## src/rtl/alu_nibble_sequencer.sv

```systemverilog
// Sequences a 16-bit ADD/SUB/AND/XOR through an external 4-bit ALU slice,
// one nibble per clock, least-significant nibble first.
module alu_nibble_sequencer (
   input  logic        clk,
   input  logic        rst_n,
   input  logic        start,
   input  logic [1:0]  op,
   input  logic [15:0] a_in,
   input  logic [15:0] b_in,
   output logic        busy,
   output logic        done,
   output logic [15:0] result,
   output logic        cout,
   output logic        zero,
   output logic [3:0]  alu_a,
   output logic [3:0]  alu_b,
   output logic [3:0]  alu_s,
   output logic        alu_m_n,
   output logic        alu_ci_n,
   input  logic [3:0]  alu_f,
   input  logic        alu_co_n
);

   typedef enum logic [1:0] {
      ST_IDLE = 2'd0,
      ST_EXEC = 2'd1,
      ST_DONE = 2'd2
   } state_t;

   localparam logic [1:0] OP_ADD = 2'b00;
   localparam logic [1:0] OP_SUB = 2'b01;
   localparam logic [1:0] OP_AND = 2'b10;
   localparam logic [1:0] OP_XOR = 2'b11;

   state_t      r_state;
   state_t      w_next_state;
   logic [1:0]  r_idx;
   logic [1:0]  r_op;
   logic [15:0] r_a;
   logic [15:0] r_b;
   logic [15:0] r_acc;
   logic        r_carry;
   logic [15:0] r_result;
   logic        r_cout;
   logic        r_zero;
   logic        w_arith;
   logic        w_carry_next;
   logic [15:0] w_final;

   assign w_arith      = (r_op == OP_ADD) || (r_op == OP_SUB);
   assign w_carry_next = w_arith ? ~alu_co_n : 1'b0;
   // The last nibble comes straight from the slice so the final result lands in the same edge.
   assign w_final      = {alu_f, r_acc[11:0]};

   assign busy   = (r_state == ST_EXEC);
   assign done   = (r_state == ST_DONE);
   assign result = r_result;
   assign cout   = r_cout;
   assign zero   = r_zero;

   // Next-state decode
   always_comb begin
      w_next_state = r_state;
      case (r_state)
         ST_IDLE: begin
            if (start) begin
               w_next_state = ST_EXEC;
            end else begin
               w_next_state = ST_IDLE;
            end
         end
         ST_EXEC: begin
            if (r_idx == 2'd3) begin
               w_next_state = ST_DONE;
            end else begin
               w_next_state = ST_EXEC;
            end
         end
         ST_DONE: w_next_state = ST_IDLE;
         default: w_next_state = ST_IDLE;
      endcase
   end

   // Slice drive: operand nibbles and function select come only from held registers
   always_comb begin
      alu_a    = 4'h0;
      alu_b    = 4'h0;
      alu_s    = 4'b0000;
      alu_m_n  = 1'b1;
      alu_ci_n = 1'b1;
      if (r_state == ST_EXEC) begin
         alu_a = r_a[{r_idx, 2'b00} +: 4];
         alu_b = r_b[{r_idx, 2'b00} +: 4];
         case (r_op)
            OP_ADD: begin
               alu_s   = 4'b1001;
               alu_m_n = 1'b0;
            end
            OP_SUB: begin
               alu_s   = 4'b0110;
               alu_m_n = 1'b0;
            end
            OP_AND: begin
               alu_s   = 4'b1011;
               alu_m_n = 1'b1;
            end
            OP_XOR: begin
               alu_s   = 4'b0110;
               alu_m_n = 1'b1;
            end
            default: begin
               alu_s   = 4'b0000;
               alu_m_n = 1'b1;
            end
         endcase
         if (!w_arith) begin
            alu_ci_n = 1'b1;
         end else if (r_idx == 2'd0) begin
            // SUB needs a carry of one into the LSB nibble to form A + ~B + 1
            alu_ci_n = (r_op == OP_SUB) ? 1'b0 : 1'b1;
         end else begin
            alu_ci_n = ~r_carry;
         end
      end else begin
         alu_ci_n = 1'b1;
      end
   end

   // State register
   always_ff @(posedge clk or negedge rst_n) begin
      if (!rst_n) begin
         r_state <= ST_IDLE;
      end else begin
         r_state <= w_next_state;
      end
   end

   // Operand capture, nibble accumulation and result/flag update
   always_ff @(posedge clk or negedge rst_n) begin
      if (!rst_n) begin
         r_idx    <= 2'd0;
         r_op     <= 2'b00;
         r_a      <= 16'h0000;
         r_b      <= 16'h0000;
         r_acc    <= 16'h0000;
         r_carry  <= 1'b0;
         r_result <= 16'h0000;
         r_cout   <= 1'b0;
         r_zero   <= 1'b0;
      end else begin
         case (r_state)
            ST_IDLE: begin
               if (start) begin
                  r_a     <= a_in;
                  r_b     <= b_in;
                  r_op    <= op;
                  r_idx   <= 2'd0;
                  r_carry <= 1'b0;
               end
            end
            ST_EXEC: begin
               r_acc[{r_idx, 2'b00} +: 4] <= alu_f;
               r_carry                    <= w_carry_next;
               r_idx                      <= r_idx + 2'd1;
               if (r_idx == 2'd3) begin
                  r_result <= w_final;
                  r_cout   <= w_carry_next;
                  r_zero   <= (w_final == 16'h0000);
               end
            end
            default: begin
               r_idx <= 2'd0;
            end
         endcase
      end
   end

endmodule

```

## config.mk

```make
export PLATFORM = asap7
export DESIGN_NAME = alu_nibble_sequencer
export DESIGN_NICKNAME = d
export VERILOG_FILES = /design/src/rtl/alu_nibble_sequencer.sv
export SDC_FILE = /design/constraint.sdc
export NUM_CORES = 1
export LEC_CHECK = 0
export ABC_AREA = 0
export BUFFER_PORTS_ARGS = -buffer_cell BUFx4_ASAP7_75t_R
export CAP_MARGIN = 10
export CORE_ASPECT_RATIO = 0.6
export CORE_UTILIZATION = 45
export CORNER = BC
export DETAILED_ROUTE_END_ITERATION = 16
export HOLD_SLACK_MARGIN = 6.0
export PLACE_DENSITY = 0.69
export REMOVE_ABC_BUFFERS = 1
export SYNTH_ARGS = -nofsm -noshare
export SYNTH_HDL_FRONTEND = slang
export SYNTH_SLANG_ARGS = --single-unit
export TNS_END_PERCENT = 5
```

## constraint.sdc

```tcl
# times in ps, capacitances in fF
create_clock -name clk -period 265 [get_ports clk]
set_input_delay 39.75 -clock clk [delete_from_list [all_inputs] [get_ports clk]]
set_output_delay 39.75 -clock clk [all_outputs]
set_load 10 [all_outputs]
```

### Word level (Yosys, flattened, before mapping)

Cells that the tools add are included.

| word-level totals | value |
|---|---|
| flip-flop bits (word level) | 73 |
| bits of input ports | 42 |
| output and inout bits | 34 |
| logic and storage cells | 56 |

| operators by class | value |
|---|---|
| add/sub/neg operators | 2 |
| equal/unequal tests | 7 |
| shift operators | 4 |
| mux-type cells | 19 |
| bitwise gates (word level) | 2 |
| reductions and logical operators | 12 |

Operator list:

| kind | number |
|---|---|
| 16-bit by 5-bit variable part select with 4-bit output | 2 |
| 16-bit bitwise mux | 1 |
| 16-bit zero test | 1 |
| 4-bit by 6-bit variable shift with 16-bit output, first input constant | 1 |
| 4-bit by 6-bit variable part select with 16-bit output | 1 |
| 4-bit 2-to-1 mux | 3 |
| 4-bit one-hot mux with 3 select lines | 1 |
| 2-bit == test, second input constant | 4 |
| 1-bit 2-to-1 mux | 8 |
| 2-bit one-hot mux with 2 select lines | 2 |
| 2-bit zero test | 3 |
| 4-bit negator with 6-bit output | 1 |
| 2-bit AND reduction | 3 |
| 2-bit OR reduction | 3 |
| 2-bit by 1-bit == test with 1-bit output, second input constant | 2 |
| 2-bit 2-to-1 mux | 2 |
| 1-bit one-hot mux with 2 select lines | 2 |
| 2-bit by 1-bit adder with 2-bit output, second input constant | 1 |
| 2-bit != test, second input constant | 1 |
| 1-bit inverter | 2 |
| 2-bit nonzero test | 1 |
| 1-bit logical OR | 1 |

### Depth between registers and ports, before layout

Gate-level depths: netlist of the first run.

| logic depth | value |
|---|---|
| depth in word-level cells | 5 |
| mapped depth | 7 |
| gate-level depth less buffers | 5 |

### Least setup slack after synthesis of the first run

No wires, ideal clock.

| timing path | value |
|---|---|
| kind | register to output |
| start | reg r_idx[0] |
| end | out alu_a[0] |
| arrival time | 167.2 ps |
| data required time | 225.2 ps |
| path slack | 58.1 ps |
| cell stages (with the launch flop) | 6 |
| buffers on the path | 2 |
| cells stage by stage | DFFASRHQNx1 > BUFx2 > BUFx2 > NAND2x1 > OA211x2 > OA21x2 |

| on the way | value |
|---|---|
| longest elaborated chain between the ends | 2 |

Ends and longest elaborated chain:

| what | RTL line | text |
|---|---|---|
| from (decl) | 37 | `logic [1:0] r_idx;` |
| from (signal assigned) | 164 | `r_idx <= r_idx + 2'd1;` |
| 16-bit by 5-bit variable part select with 4-bit output | 92 | `alu_a = r_a[{r_idx, 2'b00} +: 4];` |
| 4-bit 2-to-1 mux | 91 | `if (r_state == ST_EXEC) begin` |
| to (decl) | 15 | `output logic [3:0] alu_a,` |

No other way between the ends.

### Final worst setup path of the first run

| timing path | value |
|---|---|
| start | reg r_state[1] |
| end | out alu_ci_n |

| on the way | value |
|---|---|
| longest elaborated chain between the ends | 2 |

Ends and longest elaborated chain:

| what | RTL line | text |
|---|---|---|
| from (decl) | 35 | `state_t r_state;` |
| from (signal assigned) | 134 | `r_state <= w_next_state;` |
| 2-bit by 1-bit == test with 1-bit output | 91 |  |
| 1-bit 2-to-1 mux | 91 |  |
| to (decl) | 19 | `output logic alu_ci_n,` |

No other way between the ends.

==> impl_metrics.ini, run 1 <==
[status]
status = finished, final reports clean

[placement]
gp_congestion = 0.542
portBuffers = 75
place_hpwl_um = 652

[routing]
drc_errors = 0
routed_wirelength_um = 946
ant_nets = 0
via_per_inst = 6.37
first_pass_iters = 3
drt_iter0_markers = 78
wl_per_cell_um = 1.75
vias = 3444

[critical_path]
timing.critical_path.fanout_max = 13
cp.required_ps = 225
crit_type = register to primary output
crit_path_end_kind = primary output
worstPathArrival_ps = 210
start_kind = register

[timing]
fmax_ghz = 4.01
period_minus_slack_ps = 249
relSlewSlack_pct = 54.4
finalSetupTns_ps = 0
worst_slew_pin_slew_ps = 146
hold_viol = 0
clock_skew_ps = 2.22
grt_setup_unrepaired = false
slew_viol_final = 0
period_share_pct = 94.1
setup_viol = 0

[cts]
clockBufferDepth = 2
postCtsHoldBufs = 0
cts_setup_buffers = 3
htree_levels = 3
cts_root_buf = BUFx4
cts_tree = built
cts_inserted_buffers = 9
clock_latency_ps = 46
path_clk_slew_ps = 16
cts_repair_resize_count = 0
clock_sinks = 69

[yosys]
syn-cell-area_um2 = 48.8
synth_seq_cells = 69
synth.distinct_cells = 22
synth.avg_cell_area_um2 = 0.143
synth_cells = 340
synth_warnings = 1
ys_seq_area_share_pct = 53.6

[pwr]
p_leak_nw = 30.4
clkPwrFrac_pct = 11.8
sw_frac_of_total_pct = 42.4
p_comb_share_pct = 57.2
total_power_w = 0.00254
p_per_area_nw_per_um2 = 41000
p_int_w = 0.00146
seqPwrFrac_pct = 31.0
vdd_drop_max_uv = 6930
switchingPower_w = 0.00108

[job]
max_cap_violations = 0

[floorplanning]
coreArea_um2 = 105
die_w_um = 15.4
rows = 29
ios = 76
die-area_um2 = 155
initial_core_util_pct = 46.5
die_y_um = 10.1

[layout]
drive_above_1_share_pct = 36.6
layout.nets = 522
antenna-diode-count = 0
nFillCells = 585
area_growth_pct = 26.9

[global_routing]
grt.overflow.total = 0
grt_max_degree = 70
grt_pass1_wl_um = 1500
grt_use_total_pct = 7.67
grt_pass1_vias = 3187

[worst_hold_path]
hp-class = input port to asynchronous set/reset pin
-- flip-flops by register name, indices dropped and copies added, names as in the netlist, 2 cells and up --
name     count
r_state      2
r_acc       12
r_idx        2
r_op         2
r_a         16
result      16
r_b         16
-- cell type report --
type,instances,area [um2],area share [%]
clock buffer,14,1.81,2.92
tie,69,3.02,4.88
tap,58,1.69,2.73
inverter,50,2.27,3.68
sequential,69,26.2,42.3
timing repair buffer,83,8.41,13.6
multi-input combinational,198,18.5,29.9
-- cell usage in the layout (no fill, tap or decap), drive strengths merged --
| cell | netlist | layout |
|---|---|---|
| NOR2 | 24 | 24 |
| AO21 | 49 | 49 |
| DFFASRHQN | 69 | 69 |
| AND2 | 25 | 25 |
| NAND2 | 33 | 33 |
| AO32 | 1 | 1 |
| AND4 | 6 | 6 |
| OA21 | 28 | 28 |
| INV | 50 | 50 |
| OR3 | 3 | 3 |
| TIEHI | 1 | 69 |
| OA211 | 17 | 17 |
| AND5 | 1 | 1 |
| OR2 | 2 | 2 |
| AND3 | 7 | 7 |
| BUF | 22 | 97 |
| OR4 | 2 | 2 |
-- metal layers --
layer	track usage (%)	routed length, um	vias to the layer above
M1	-	-	1302
M2	17.9	388	1871
M3	13.4	411	215
M4	3.46	99	56
M5	3.11	46	0
M6	0	0	0
M7	0	0	-
-- synth_stat cells --
cell / n / area share, %
DFFASRHQNx1: 69 / 54
INVx1: 48 / 4.3
AO21x1: 44 / 7.9
NAND2x1: 33 / 5.9
OA21x2: 28 / 5.9
AND2x2: 25 / 4.5
NOR2x1: 24 / 4.3
BUFx2: 17 / 2.5
OA211x2: 17 / 4.1
AND3x1: 7 / 1.3
AND4x1: 6 / 1.3
AO21x2: 5 / 1.0
BUFx3: 3 / 0.54
OR3x1: 3 / 0.54
BUFx6f: 2 / 0.60
INVx4: 2 / 0.36
OR2x2: 2 / 0.36
AND5x1: 1 / 0.24
AO32x1: 1 / 0.24
OR4x1: 1 / 0.21
OR4x2: 1 / 0.24
TIEHIx1: 1 / 0.090
-- path summary, 6_finish.rpt --
| check | end | startpoint | slack (ps) | cells past startpoint |
|---|---|---|---|---|
| min | result[8]$_DFFE_PN0P_ | rst_n | 10 | 1 |
| min in group clk | r_a[8]$_DFFE_PN0P_ | a_in[8] | 10 | 2 |
| max reg2reg | zero$_DFFE_PN0P_ | r_idx[1]$_DFFE_PN0P_ | 47 | 7 |
| max | alu_ci_n | r_state[1]$_DFF_PN0_ | 16 | 4 |
| max in group asynchronous | r_acc[7]$_DFFE_PN0P_ | rst_n | 215 | 1 |
| min reg2reg | r_carry$_DFFE_PN0P_ | r_carry$_DFFE_PN0P_ | 47 | 2 |
-- power groups by stage --
stage | combinational (W) | sequential (W) | clock [W]
6_report | 0.00145 | 0.000786 | 0.000300
5_1_grt | 0.00150 | 0.000796 | 0.000314
4_1_cts | 0.00145 | 0.000786 | 0.000302
3_5_place_dp | 0.00143 | 0.000802 | 0
3_3_place_gp | 0.00142 | 0.000800 | 0
2_1_floorplan | 0.00109 | 0.000827 | 0
-- worst max-delay path, cell delays in order (launching register included) --
cell and delay, ps:
DFFASRHQNx1 66, AND2x2 36, AND4x1 26, INVx1 6
BUFx4 25
-- cells by family (layout without fill, tap and decap cells) --
kind of cell    after synthesis  after routing  synth area share, %
simple gates                103            103                 18.8
compound gates               95             95                 19.1
other cells                   1             69               0.0897
buf+inv                      72            147                 8.34
flops                        69             69                 53.6
-- through the flow --
stage                     instance area [um2]  hold slack (ps)  instances  util (%)  worst slack, ps
after floorplan                          49.9             22.8        386         -             5.17
after global placement                   59.7             46.7        524      57.0             49.0
after detailed placement                 59.7             46.8        524      57.0             47.5
after CTS                                61.8             8.75        541      59.0             15.1
after global routing                     61.8             7.58        541      59.0             10.0
final                                    61.8             9.83        541      59.0             15.6
(Power assumes the default switching activity.)
==> run 2: changes to the inputs <==
--- a/config.mk
+++ b/config.mk
@@ -9,11 +9,11 @@
 export BUFFER_PORTS_ARGS = -buffer_cell BUFx4_ASAP7_75t_R
 export CAP_MARGIN = 10
 export CORE_ASPECT_RATIO = 0.6
-export CORE_UTILIZATION = 45
+export CORE_UTILIZATION = 57
 export CORNER = BC
 export DETAILED_ROUTE_END_ITERATION = 16
 export HOLD_SLACK_MARGIN = 6.0
-export PLACE_DENSITY = 0.69
+export PLACE_DENSITY = 0.83
 export REMOVE_ABC_BUFFERS = 1
 export SYNTH_ARGS = -nofsm -noshare
 export SYNTH_HDL_FRONTEND = slang
==> run 2 against run 1 <==
Effect of this change:
- first-iteration DRC count is 9.0% lower
- wire length is 7.0% lower
- setup slack better by 1.8 ps
==> impl_metrics.ini, run 2 (synthesis gave the netlist of run 1 again) <==
[cts]
htree_levels = 3
postCtsHoldBufs = 0
cts_tree = built
cts_repair_resize_count = 0
path_clk_slew_ps = 16
cts_root_buf = BUFx4
clock_latency_ps = 46
cts_inserted_buffers = 9
clockBufferDepth = 2
clock_sinks = 69
cts_setup_buffers = 0

[layout]
mostFrequentLayoutCells = BUFx4, DFFASRHQNx1, TIEHIx1
drive_above_1_share_pct = 36.3
nFillCells = 437
layoutNonFillerInstCount = 532
layout.nets = 519
antenna-diode-count = 0
fin_util_pct = 73.4
area_growth_pct = 25.6
final_common_cell = BUFx4

[timing]
hold_viol = 0
fmax_ghz = 4.04
period_share_pct = 93.4
period_minus_slack_ps = 248
worst_slew_pin_slew_ps = 151
clock_skew_ps = 2.99
grt_setup_unrepaired = false
finalSetupTns_ps = 0
slew_viol_final = 0
relSlewSlack_pct = 52.8
setup_viol = 0

[critical_path]
critPathMostFrequentCell = INVx1
timing.critical_path.fanout_max = 40
crit_type = register to primary output
path_delay_family = buffers and inverters
path_buf_inv = 4
worstPathArrival_ps = 208
crit_path_end_kind = primary output
crit_chain = BUFx6f, AND3x1, INVx1, AND4x1, INVx1, BUFx4
critPathSlowestCell = DFFASRHQNx1
cp.required_ps = 225
critPathMaxStageDelay_ps = 43
start_kind = register

[floorplanning]
initial_core_util_pct = 58.5
die-area_um2 = 128
coreArea_um2 = 83.4
die_y_um = 9.16
rows = 26
ios = 76
die_w_um = 13.9

[routing]
ant_nets = 0
vias = 3374
drc_errors = 0
via_per_inst = 6.34
wl_per_cell_um = 1.65
routed_wirelength_um = 880
drt_iter0_markers = 71
first_pass_iters = 3

[placement]
portBuffers = 75
place_hpwl_um = 654
dp.cells = 518
gp_congestion = 0.534

[pwr]
p_per_area_nw_per_um2 = 40600
p_leak_nw = 30.0
total_power_w = 0.00249
vdd_drop_max_uv = 9900

[job]
max_cap_violations = 0

[status]
status = finished, final reports clean

[global_routing]
grt_pass1_wl_um = 1420
grt_max_degree = 70
grt.overflow.total = 0
grt_use_total_pct = 8.82
grt_pass1_vias = 3027

[worst_hold_path]
hp-class = input port to asynchronous set/reset pin
-- run 2: cell type report --
cell class              count  area, um2  share of cell area (%)
inverters                  50       2.27                    3.71
clock buffers              13       1.52                    2.48
flip-flops and latches     69       26.2                    42.7
tie cells                  69       3.02                    4.93
repair buffers             80       8.21                    13.4
clock inverters             1     0.0729                   0.119
multi-input cells         198       18.5                    30.2
well taps                  52       1.52                    2.48
-- run 2: routing by layer --
| layer | track usage (%) | vias to the layer above | wire (um) |
|---|---|---|---|
| M7 | 0 | - | 0 |
| M6 | 0 | 0 | 0 |
| M5 | 3.93 | 0 | 49 |
| M4 | 4.18 | 60 | 126 |
| M3 | 15.2 | 232 | 396 |
| M2 | 20.7 | 1786 | 308 |
| M1 | - | 1296 | - |
-- run 2: final timing paths --
check / from / to / slack [ps] / cells past startpoint
max in group asynchronous: rst_n / result[8]$_DFFE_PN0P_ / 213 / 1
worst max-delay path: r_idx[0]$_DFFE_PN0P_ / alu_ci_n / 17 / 6
worst max register to register: r_idx[0]$_DFFE_PN0P_ / zero$_DFFE_PN0P_ / 48 / 5
worst min-delay path: rst_n / r_b[7]$_DFFE_PN0P_ / 4 / 1
min in group clk: b_in[1] / r_b[1]$_DFFE_PN0P_ / 10 / 2
worst min register to register: r_carry$_DFFE_PN0P_ / r_carry$_DFFE_PN0P_ / 47 / 2
-- run 2: report_power, final --
part	switching (W)	internal [W]
clock network	0.000128	0.000138
logic	0.000819	0.000615
registers	0.000123	0.000664
-- run 2: metrics by stage --
| stage | setup slack (ps) | cell area [um2] | hold slack [ps] |
|---|---|---|---|
| after floorplan | 5.17 | 49.9 | 22.8 |
| final | 17.4 | 61.3 | 4.35 |
| after global routing | 11.7 | 61.3 | 7.17 |
| after detailed placement | 62.9 | 59.7 | 46.8 |
| after global placement | 63.6 | 59.7 | 46.7 |
| after CTS | 18.3 | 61.3 | 9.39 |
==> run 3: changes to the inputs <==
--- a/config.mk
+++ b/config.mk
@@ -9,11 +9,12 @@
 export BUFFER_PORTS_ARGS = -buffer_cell BUFx4_ASAP7_75t_R
 export CAP_MARGIN = 10
 export CORE_ASPECT_RATIO = 0.6
-export CORE_UTILIZATION = 57
+export CORE_UTILIZATION = 50
 export CORNER = BC
+export CTS_CLUSTER_SIZE = 28
 export DETAILED_ROUTE_END_ITERATION = 16
 export HOLD_SLACK_MARGIN = 6.0
-export PLACE_DENSITY = 0.83
+export PLACE_DENSITY = 0.75
 export REMOVE_ABC_BUFFERS = 1
 export SYNTH_ARGS = -nofsm -noshare
 export SYNTH_HDL_FRONTEND = slang
==> run 3 against run 2 <==
Effect of this change:
- setup slack got worse by 5.7 ps
- cell count grew 1.3%
- global-route usage fell by 0.46 points
- final area grew 0.60%
- die area rose by 11%
- combinational power barely moved
==> impl_metrics.ini, run 3 (synthesis gave the netlist of run 1 again) <==
[routing]
wl_per_cell_um = 1.69
drc_errors = 0
via_per_inst = 6.26
routed_wirelength_um = 912
drt_iter0_markers = 109
ant_nets = 0
first_pass_iters = 4
vias = 3373

[critical_path]
critPathMaxStageDelay_ps = 63
critPathMostFrequentCell = INVx1
cp.required_ps = 225
start_kind = register
path_delay_family = buffers and inverters
worstPathArrival_ps = 214
path_buf_inv = 4
crit_type = register to primary output
timing.critical_path.fanout_max = 9
critPathSlowestCell = DFFASRHQNx1
crit_path_end_kind = primary output
crit_chain = BUFx3, AND3x1, INVx1, AND4x1, INVx1, BUFx4

[floorplanning]
die_y_um = 9.65
rows = 28
die-area_um2 = 142
coreArea_um2 = 95.9
ios = 76
initial_core_util_pct = 50.8
die_w_um = 14.7

[placement]
gp_congestion = 0.574
portBuffers = 75
place_hpwl_um = 649
place_area_um2 = 59.8

[timing]
finalSetupTns_ps = 0
clock_skew_ps = 2.43
period_minus_slack_ps = 253
period_share_pct = 95.6
fmax_ghz = 3.95
hold_viol = 0
setup_viol = 0
worst_slew_pin_slew_ps = 139
relSlewSlack_pct = 56.6
slew_viol_final = 0
grt_setup_unrepaired = false

[cts]
clock_latency_ps = 45
cts_tree = built
clockBufferDepth = 2
path_clk_slew_ps = 16
cts_setup_buffers = 0
htree_levels = 3
cts_root_buf = BUFx4
postCtsHoldBufs = 0
clock_sinks = 69
cts_inserted_buffers = 9

[pwr]
p_per_area_nw_per_um2 = 40700
vdd_drop_max_uv = 7260
total_power_w = 0.00251
p_leak_nw = 30.2

[layout]
fin_util_pct = 64.2
finalInstanceArea_um2 = 61.6
final_common_cell = BUFx4
layout.nets = 520
mostFrequentLayoutCells = BUFx4, DFFASRHQNx1, TIEHIx1
antenna-diode-count = 0
drive_above_1_share_pct = 36.9
area_growth_pct = 26.4

[status]
status = finished, final reports clean

[global_routing]
grt-busiest-layer = M2
grt_use_total_pct = 8.37
grt_pass1_vias = 3240
grtUsagem2_pct = 19.5
grt.overflow.total = 0
use_m3_pct = 14.5
grt_pass1_wl_um = 1480
grt_max_degree = 70
grt_use_m4_pct = 4.47

[job]
max_cap_violations = 0

[worst_hold_path]
hp-class = input port to register
run 3: metrics by stage:
| stage | std cells | hold slack, ps | setup WS (ps) |
|---|---|---|---|
| after global routing | 539 | 7.88 | 2.44 |
| after CTS | 539 | 9.45 | 1.23 |
| after detailed placement | 523 | 46.8 | 52.7 |
| final | 539 | 10.8 | 11.7 |
| after global placement | 523 | 46.7 | 54.1 |
| after floorplan | 386 | 22.8 | 5.17 |
run 3: path summary, 6_finish.rpt:
path	depth (start not counted)	from	slack (ps)	to
min in group asynchronous	1	rst_n	16	result[12]$_DFFE_PN0P_
min	2	b_in[8]	11	r_b[8]$_DFFE_PN0P_
max in group asynchronous	1	rst_n	215	result[4]$_DFFE_PN0P_
max reg2reg	5	r_idx[0]$_DFFE_PN0P_	54	zero$_DFFE_PN0P_
max	6	r_idx[1]$_DFFE_PN0P_	12	alu_ci_n
min reg2reg	2	r_carry$_DFFE_PN0P_	47	r_carry$_DFFE_PN0P_
run 3: repair_timing:
item | in CTS | in global routing
setup endpoints to repair | 0 | 8
gates resized for setup | 0 | 1
endpoints found under the hold margin | 0 | 0
run 3: power by group:
| group | leakage, nW | total, W | internal [W] | switching [W] |
|---|---|---|---|---|
| logic | 20.8 | 0.00143 | 0.000615 | 0.000814 |
| clock network | 1.39 | 0.000288 | 0.000159 | 0.000129 |
| registers | 7.99 | 0.000793 | 0.000664 | 0.000129 |
run 3: layer usage:
layer | up-vias | wire, um | share of wire [%]
M7 | - | 0 | 0
M6 | 0 | 0 | 0
M5 | 0 | 45 | 4.9
M4 | 54 | 106 | 12
M3 | 209 | 404 | 44
M2 | 1810 | 355 | 39
M1 | 1300 | - | -
run 3: final cells by class:
type / count / area (um2)
Inverter: 50 / 2.29
Clock buffer: 16 / 1.79
Fill cell: 575 / 34.3
Multi-Input combinational cell: 198 / 18.5
Tap cell: 56 / 1.63
Sequential cell: 69 / 26.2
Tie cell: 69 / 3.02
Timing Repair Buffer: 81 / 8.24
